$ cat src/rtl/shreg_pkg.sv
// Shared definitions for the universal shift register: mode encodings and helpers.
// Optional rotate support is compiled in when UNIV_SHREG_ROTATE_EN is defined.
package shreg_pkg;

    localparam int unsigned MODE_W = 3;

    typedef logic [MODE_W-1:0] mode_t;

    localparam mode_t MODE_HOLD = 3'b000;
    localparam mode_t MODE_LOAD = 3'b001;
    localparam mode_t MODE_SHL  = 3'b010;
    localparam mode_t MODE_SHR  = 3'b011;
    localparam mode_t MODE_ROTL = 3'b100;
    localparam mode_t MODE_ROTR = 3'b101;

    // True for every mode that moves data by one position and advances the shift count.
    function automatic logic is_shift_mode(input mode_t m);
        logic r;
        r = (m == MODE_SHL) || (m == MODE_SHR);
`ifdef UNIV_SHREG_ROTATE_EN
        r = r || (m == MODE_ROTL) || (m == MODE_ROTR);
`endif
        return r;
    endfunction

    // True for modes whose data moves towards the MSB.
    function automatic logic is_left_mode(input mode_t m);
        logic r;
        r = (m == MODE_SHL);
`ifdef UNIV_SHREG_ROTATE_EN
        r = r || (m == MODE_ROTL);
`endif
        return r;
    endfunction

endpackage

$ cat src/rtl/shreg_bit_cell.sv
// One bit of the universal shift register: next-state select plus storage flop.
// right_nbr is the bit below this one (source on a left move), left_nbr the bit above
// (source on a right move); end-bit wrapping is resolved by the parent.
// Rotate modes are honoured only when UNIV_SHREG_ROTATE_EN is defined.
module shreg_bit_cell
    import shreg_pkg::*;
(
    input  logic  clk,
    input  logic  reset,
    input  logic  reset_val,
    input  logic  set,
    input  logic  enable,
    input  mode_t mode,
    input  logic  d,
    input  logic  left_nbr,
    input  logic  right_nbr,
    output logic  q
);

    logic q_nxt;

    // Select the value this bit takes when the register is enabled.
    always_comb begin
        q_nxt = q;
        case (mode)
            MODE_LOAD: q_nxt = d;
            MODE_SHL:  q_nxt = right_nbr;
            MODE_SHR:  q_nxt = left_nbr;
`ifdef UNIV_SHREG_ROTATE_EN
            MODE_ROTL: q_nxt = right_nbr;
            MODE_ROTR: q_nxt = left_nbr;
`endif
            default:   q_nxt = q;
        endcase
    end

    // Storage with reset > set > enable > hold priority.
    always_ff @(posedge clk) begin
        if (reset) begin
            q <= reset_val;
        end else if (set) begin
            q <= 1'b1;
        end else if (enable) begin
            q <= q_nxt;
        end
    end

endmodule

$ cat src/rtl/universal_shift_reg.sv
// Parametrised universal register: parallel load, logical shifts with serial inputs,
// optional rotate, registered serial output and a saturating shift counter.
// Define UNIV_SHREG_ROTATE_EN to enable modes ROTL/ROTR; otherwise they act as HOLD.
module universal_shift_reg
    import shreg_pkg::*;
#(
    parameter int unsigned       WIDTH     = 4,
    parameter logic [WIDTH-1:0]  RESET_VAL = '0,
    localparam int unsigned      CNT_W     = $clog2(WIDTH + 1)
) (
    input  logic             clk,
    input  logic             reset,
    input  logic             set,
    input  logic             enable,
    input  mode_t            mode,
    input  logic [WIDTH-1:0] D_in,
    input  logic             sin_l,
    input  logic             sin_r,
    output logic [WIDTH-1:0] Q_out,
    output logic             sout,
    output logic [CNT_W-1:0] shift_cnt,
    output logic             full_shifted
);

    localparam logic [CNT_W-1:0] CNT_MAX = CNT_W'(WIDTH);

    logic [WIDTH-1:0] q;
    logic [WIDTH-1:0] right_nbr;
    logic [WIDTH-1:0] left_nbr;
    logic             shift_c;
    logic             sout_nxt;
    logic [CNT_W-1:0] cnt_inc;

    // Neighbour wiring: serial inputs at the ends, or the wrapped end bit when rotating.
    always_comb begin
        right_nbr = {q[WIDTH-2:0], sin_l};
        left_nbr  = {sin_r, q[WIDTH-1:1]};
`ifdef UNIV_SHREG_ROTATE_EN
        if (mode == MODE_ROTL) begin
            right_nbr[0] = q[WIDTH-1];
        end
        if (mode == MODE_ROTR) begin
            left_nbr[WIDTH-1] = q[0];
        end
`endif
    end

    // Per-bit cells.
    for (genvar i = 0; i < WIDTH; i++) begin : g_bit
        shreg_bit_cell u_cell (
            .clk       (clk),
            .reset     (reset),
            .reset_val (RESET_VAL[i]),
            .set       (set),
            .enable    (enable),
            .mode      (mode),
            .d         (D_in[i]),
            .left_nbr  (left_nbr[i]),
            .right_nbr (right_nbr[i]),
            .q         (q[i])
        );
    end

    assign Q_out = q;

    // Shift decode, outgoing bit and saturating count increment.
    always_comb begin
        shift_c  = is_shift_mode(mode);
        sout_nxt = is_left_mode(mode) ? q[WIDTH-1] : q[0];
        cnt_inc  = (shift_cnt == CNT_MAX) ? shift_cnt : shift_cnt + CNT_W'(1);
    end

    // Serial output, shift counter and completion flag.
    always_ff @(posedge clk) begin
        if (reset || set) begin
            sout         <= 1'b0;
            shift_cnt    <= '0;
            full_shifted <= 1'b0;
        end else if (enable) begin
            if (mode == MODE_LOAD) begin
                shift_cnt    <= '0;
                full_shifted <= 1'b0;
            end else if (shift_c) begin
                sout         <= sout_nxt;
                shift_cnt    <= cnt_inc;
                full_shifted <= (cnt_inc == CNT_MAX);
            end
        end
    end

endmodule

$ cat config.mk
export PLATFORM = ihp-sg13g2
export DESIGN_NAME = universal_shift_reg
export DESIGN_NICKNAME = d
export VERILOG_FILES = /design/src/rtl/shreg_pkg.sv /design/src/rtl/shreg_bit_cell.sv /design/src/rtl/universal_shift_reg.sv
export SDC_FILE = /design/constraint.sdc
export NUM_CORES = 1
export LEC_CHECK = 0
export BUFFER_PORTS_ARGS = -buffer_cell sg13g2_buf_2
export CAP_MARGIN = 25
export CORE_AREA = 22 22 85 88
export DETAILED_ROUTE_END_ITERATION = 10
export DIE_AREA = 0 0 107 110
export PLACE_DENSITY = 0.56
export SLEW_MARGIN = 20
export SYNTH_ARGS = -nofsm -noshare
export SYNTH_HDL_FRONTEND = slang
export SYNTH_SLANG_ARGS = --single-unit
$ cat constraint.sdc
create_clock -name clk -period 1.9 [get_ports clk]
set_clock_uncertainty 0.2 [all_clocks]
set_input_delay 0.095 -clock clk [delete_from_list [all_inputs] [get_ports clk]]
set_output_delay 0.095 -clock clk [all_outputs]
set_load 0.01 [all_outputs]
==> results by group, run 1 <==
Outcome
  • Status: completed

CTS
  • Max clock buf depth: 2
  • CTS Root Cell: buf_2
  • Htree depth: 1
  • Worst-path clk slew: 0.05 ns
  • # resized after CTS: 0
  • Num Clock Sinks: 9
  • Clk Latency, worst-skew pair: 0.15 ns
  • CTS tree: built
  • CTS buffer count: 3

Setup path
  • Worst EP arrival: 1.15 ns
  • CP Data Required Time: 1.74 ns
  • CP Capture Type: flop
  • Critical Path Fanout Max: 8
  • Setup CP Type: primary input to flop
  • Setup crit start kind: primary input

Detailed routing
  • Vias per std cell: 5.165
  • Final ANT Viol Nets: 0
  • Iteration-0 DRC count of the detailed router: 64
  • DRC: 0
  • Drt pass-1 iters: 4
  • Final WL: 2.330 mm
  • Via count: 501
  • Average wire per standard cell: 24.02 µm

Pwr
  • Peak supply drop: 1413 µV
  • Leakage: 175.0 nW
  • Power Dens Cells: 301.5 mW/mm²
  • Power Total: 396.5 µW

Timing
  • Max-fanout violation count: 0
  • RSZ-0062 raised after global routing: no
  • Setup TNS: 0 ns
  • Fin. max-slew vios: 0
  • Crit path time final: 1.314 ns
  • Tcrit/Tclk final: 69.15%
  • Fin. Hold Viols: 0
  • Final setup fails: 0
  • Max-slew headroom: 91.02%
  • Measured slew at the worst slew-check pin: 0.2252 ns
  • Highest clock rate: 0.7611 GHz

Global routing
  • Vias in the first global route: 540
  • First-pass GRT wire length: 3.564 mm
  • Initial antenna violation count: 0
  • Gr usage total: 2.848%
  • Largest net degree at the start of global routing: 9
  • GRT overflow: 0

Die
  • Die area: 0.01177 mm²
  • Starting Density: 26.22%
  • Die X: 107 µm
  • Die H: 110 µm
  • Well Taps: 0
  • Core Region: 0.004041 mm²
  • Number of core rows: 17
  • Boundary pin count: 22

Job
  • Max-cap violations: 0

Logic synthesis
  • Syn Area/Cell: 16.30 µm²
  • #FFs+latches synth: 9
  • Syn. warnings: 1
  • Register area share after synthesis: 41.61%
  • Post-Syn Area: 0.001060 mm²
  • Gate count after technology mapping: 65
  • Post-synth cell types: 20

Place
  • PortBufs: 21
  • Inst Count DP: 90
  • GPL Wtd Cong: 0.4754
  • Placed instance area: 0.001234 mm²
  • Dpl hpwl: 1.932 mm

Finish
  • Diode count: 0
  • Layout cell share with drive strength beyond 1: 30.93%
  • P&R area growth vs syn: 24.14%
  • Nets: 111
  • Fin cells: 97
  • Final instance area: 0.001315 mm²
  • Fill cells: 280

Hold path
  • Min-Delay Path Class: primary input to flop
-- stage by stage --
| stage | setup slack [ns] | hold WS [ns] | util (%) |
|---|---|---|---|
| floorplan | 1.034 | -0.05228 | - |
| global placement | 0.7966 | 0.04597 | 30.53 |
| detailed placement | 0.7813 | 0.04726 | 30.53 |
| CTS | 0.5975 | 0.02474 | 32.56 |
| global route | 0.5282 | 0.03050 | 32.56 |
| finish | 0.5861 | 0.03108 | 32.56 |
-- layout make-up --
type | instances | area, µm² | share of cell area (%)
Tie cell | 9 | 65.32 | 4.966
Timing Repair Buffer | 26 | 254.0 | 19.31
Sequential cell | 9 | 440.9 | 33.52
Multi-Input combinational cell | 49 | 522.5 | 39.72
Clock buffer | 3 | 27.22 | 2.069
Clock inverter | 1 | 5.443 | 0.4138
-- report_power, final --
part / internal (mW) / switching [mW] / total [mW]
Sequential: 0.262 / 0.00519 / 0.267
Clock: 0.0329 / 0.0408 / 0.0739
Combinational: 0.0321 / 0.0233 / 0.0554
-- registers in the layout (all words and copies together) (netlist names) --
name and flops:
full_shifted 1, g_bit.u_cell.q 4, shift_cnt 3, sout 1
-- worst paths after layout --
kind | cells past startpoint | startpoint | to | slack [ns]
hold reg to reg | 2 | full_shifted$_SDFFE_PP0P_ | full_shifted$_SDFFE_PP0P_ | 0.12
setup reg to reg | 5 | g_bit[1].u_cell.q$_SDFFE_PP0P_ | g_bit[2].u_cell.q$_SDFFE_PP0P_ | 0.63
setup / recovery | 7 | mode[0] | g_bit[2].u_cell.q$_SDFFE_PP0P_ | 0.59
hold / removal | 4 | D_in[0] | g_bit[0].u_cell.q$_SDFFE_PP0P_ | 0.03
-- kinds of logic after synthesis --
kind of cell / synth area share (%)
DFF: 41.61
other: 0.6850
buffers and inverters: 8.391
and+or+nand+nor: 18.32
muxes: 14.38
AOI/OAI and AO/OA: 16.60
-- what timing repair did --
item	in CTS	in global routing
hold endpoints to repair	4	0
hold buffers	3	0
setup buffers	0	0
-- cell usage after synthesis --
cell	instances	share of area, %
a21oi_1	13	11
dfrbpq_1	9	42
nand2b_1	5	4.3
nor2_1	5	3.4
buf_1	4	2.7
mux2_1	4	6.8
mux2_2	4	7.5
o21ai_1	4	3.4
nand2_1	3	2.1
nor2b_1	3	2.6
a22oi_1	2	2.0
and2_1	1	0.86
and2_2	1	1.0
buf_16	1	4.3
buf_4	1	1.4
nand3b_1	1	1.2
nor2b_2	1	1.2
nor3_1	1	0.86
or2_1	1	0.86
tiehi	1	0.68
-- critical path: stages --
cell and delay, ns:
buf_2 0.06, buf_1 0.18, mux2_2 0.22, mux2_1 0.12, nand2b_1 0.04, a21oi_1 0.05, dlygate4sd3_1 0.38
-- cell usage in the layout (no fill, tap or decap), types with 2 or more instances in the layout --
cell type,count
buf_2,24
mux2_1,4
a22oi_1,2
dlygate4sd3_1,3
a21oi_1,13
nor2b_1,3
tiehi,9
o21ai_1,4
dfrbpq_1,9
nand2_1,3
mux2_2,4
nor2_1,5
buf_1,2
nand2b_1,5
-- routing by layer --
layer	global-route usage, %	wire (µm)	up-vias	part of all wire, %
Metal5	0	0	-	0
Metal4	0	10	0	0.43
Metal3	4.395	1010	3	43
Metal2	7.312	1308	214	56
Metal1	-	-	284	-
Power figures use the tool's default switching activity.
==> run 2: changes to the inputs <==
Settings changed: PLACE_DENSITY 0.56 to 0.58.
Clock period 1.9 ns to 1.2 ns, I/O delays scaled along.
==> run 2 against run 1 <==
Clock power increased by 66%; worst hold slack improved by 0.014 ns; largest power group unchanged; wire length increased by 0.73%.
==> results by group, run 2 (synthesis results as in run 1) <==
Die
  • Well Taps: 0
  • Die area: 0.01177 mm²
  • Die X: 107 µm
  • Starting Density: 26.22%
  • Core Region: 0.004041 mm²
  • Number of core rows: 17
  • Die H: 110 µm
  • Boundary pin count: 22

Global routing
  • GR Util Metal4: 0%
  • GRT overflow: 0
  • GR peak layer: Metal2
  • Largest net degree at the start of global routing: 9
  • Global-route Metal3 utilization: 4.268%
  • Vias in the first global route: 535
  • Gr usage total: 2.741%
  • First-pass GRT wire length: 3.420 mm
  • Grt Metal2 use: 6.985%
  • Initial antenna violation count: 0

Detailed routing
  • Vias per std cell: 5.206
  • Final WL: 2.347 mm
  • DRC: 0
  • Metal4 wire length: 21 µm
  • Iteration-0 DRC count of the detailed router: 48
  • Drt pass-1 iters: 4
  • Via count: 531
  • Metal3 wire length: 1.051 mm
  • Average wire per standard cell: 23.01 µm
  • Metal2 wire length: 1.274 mm
  • Final ANT Viol Nets: 0

Setup path
  • Crit path buf inv count: 3
  • CP cell instances: dlygate4sd3_1 > buf_2 > nor2b_1 > o21ai_1 > buf_2 > nand2b_1 > a21oi_1
  • Setup crit start kind: primary input
  • Crit path from: enable
  • Max stage delay on crit path: 0.35 ns
  • CP max-delay cell: dlygate4sd3_1
  • CP Data Required Time: 1.04 ns
  • Setup CP Type: primary input to flop
  • Top delay family on crit path: buffers and inverters
  • Critical Path Fanout Max: 8
  • Worst r2r src: shift_cnt[0]$_SDFFE_PP0P_
  • CP most frequent cell: buf_2
  • Worst EP arrival: 0.95 ns
  • CP Capture Type: flop

Finish
  • Diode count: 0
  • Reg area: 440.9 µm²
  • Largest registers: g_bit.u_cell.q x4, shift_cnt x3
  • Layout cell share with drive strength beyond 1: 30.39%
  • Commonest non-fill, non-tap cell in the layout: buf_2
  • Commonest non-fill, non-tap cells in the layout: 25 x buf_2, 13 x a21oi_1, 9 x dfrbpq_1, 9 x tiehi, 7 x dlygate4sd3_1
  • Fill cells: 284
  • Nets: 116
  • Final instance area: 0.001390 mm²
  • Max reg flops: 4
  • Area occupied by multi-input gates: 522.5 µm²
  • P&R area growth vs syn: 31.16%
  • Most flops, register: g_bit.u_cell.q

CTS
  • Worst-path clk slew: 0.06 ns
  • Htree depth: 1
  • Max clock buf depth: 2
  • CTS Root Cell: buf_2
  • CTS buffer count: 3
  • Num Clock Sinks: 9
  • CTS tree: built
  • Clk Latency, worst-skew pair: 0.16 ns

Place
  • Dpl hpwl: 1.858 mm
  • Placed instance area: 0.001241 mm²
  • PortBufs: 21
  • GPL Wtd Cong: 0.4902

Timing
  • Tcrit/Tclk final: 92.37%
  • Worst hold slack: 0.04556 ns
  • Max-fanout violation count: 0
  • Fin. max-slew vios: 0
  • Setup TNS: 0 ns
  • Fin. Hold Viols: 0
  • Measured slew at the worst slew-check pin: 0.1466 ns
  • RSZ-0062 raised after global routing: no
  • Highest clock rate: 0.9022 GHz
  • Final setup fails: 0
  • Crit path time final: 1.108 ns
  • Max-slew headroom: 94.15%

Pwr
  • Leakage: 170.1 nW
  • Power Total: 641.8 µW
  • Power Dens Cells: 461.8 mW/mm²
  • Peak supply drop: 1714 µV

Hold path
  • HP Start: mode[0]
  • Min-Delay Path Class: primary input to flop

Job
  • Max-cap violations: 0

Outcome
  • Status: completed
## run 2: layout make-up
cell class                      instances  share of cell area [%]
Clock inverter                          1                  0.3916
Timing Repair Buffer                   31                   23.63
Sequential cell                         9                   31.72
Clock buffer                            3                   1.958
Tie cell                                9                   4.700
Multi-Input combinational cell         49                   37.60
## run 2: path summary, 6_finish.rpt
path	to	slack, ns	cells past startpoint
worst max-delay path	g_bit[0].u_cell.q$_SDFFE_PP0P_	0.09	7
worst min-delay path	sout$_SDFFE_PP0P_	0.05	4
worst min register to register	full_shifted$_SDFFE_PP0P_	0.11	2
worst max register to register	full_shifted$_SDFFE_PP0P_	0.27	4
## run 2: repair_timing
action                                  4_1_cts  5_1_grt
endpoints found under the setup margin        0        2
hold buffers                                  7        0
setup buffers                                 0        0
endpoints found under the hold margin         8        0
gates resized for setup                       0        1
## run 2: per-layer routing
| layer | part of all wire, % | vias up |
|---|---|---|
| Metal5 | 0 | - |
| Metal3 | 45 | 7 |
| Metal1 | - | 294 |
| Metal2 | 54 | 230 |
| Metal4 | 0.89 | 0 |
## run 2: metrics by stage
| step | util (%) | setup WS, ns | cells |
|---|---|---|---|
| after detailed placement | 30.71 | 0.2191 | 91 |
| final | 34.40 | 0.09162 | 102 |
| after CTS | 34.35 | 0.06410 | 102 |
| after global placement | 30.71 | 0.2318 | 91 |
| after global routing | 34.40 | 0.03283 | 102 |
| after floorplan | - | 0.3598 | 73 |
## run 2: where the power goes
group | total [mW] | internal [mW] | switching [mW]
clock | 0.123 | 0.0523 | 0.0706
sequential | 0.421 | 0.414 | 0.00693
combinational | 0.0973 | 0.0578 | 0.0394
## run 2: worst reg2reg max path, delay by kind of cell (launching register included)
kind | cells | stage delay [ns]
and+or+nand+nor | 2 | 0.19
AOI/OAI and AO/OA | 2 | 0.16
DFF | 1 | 0.27
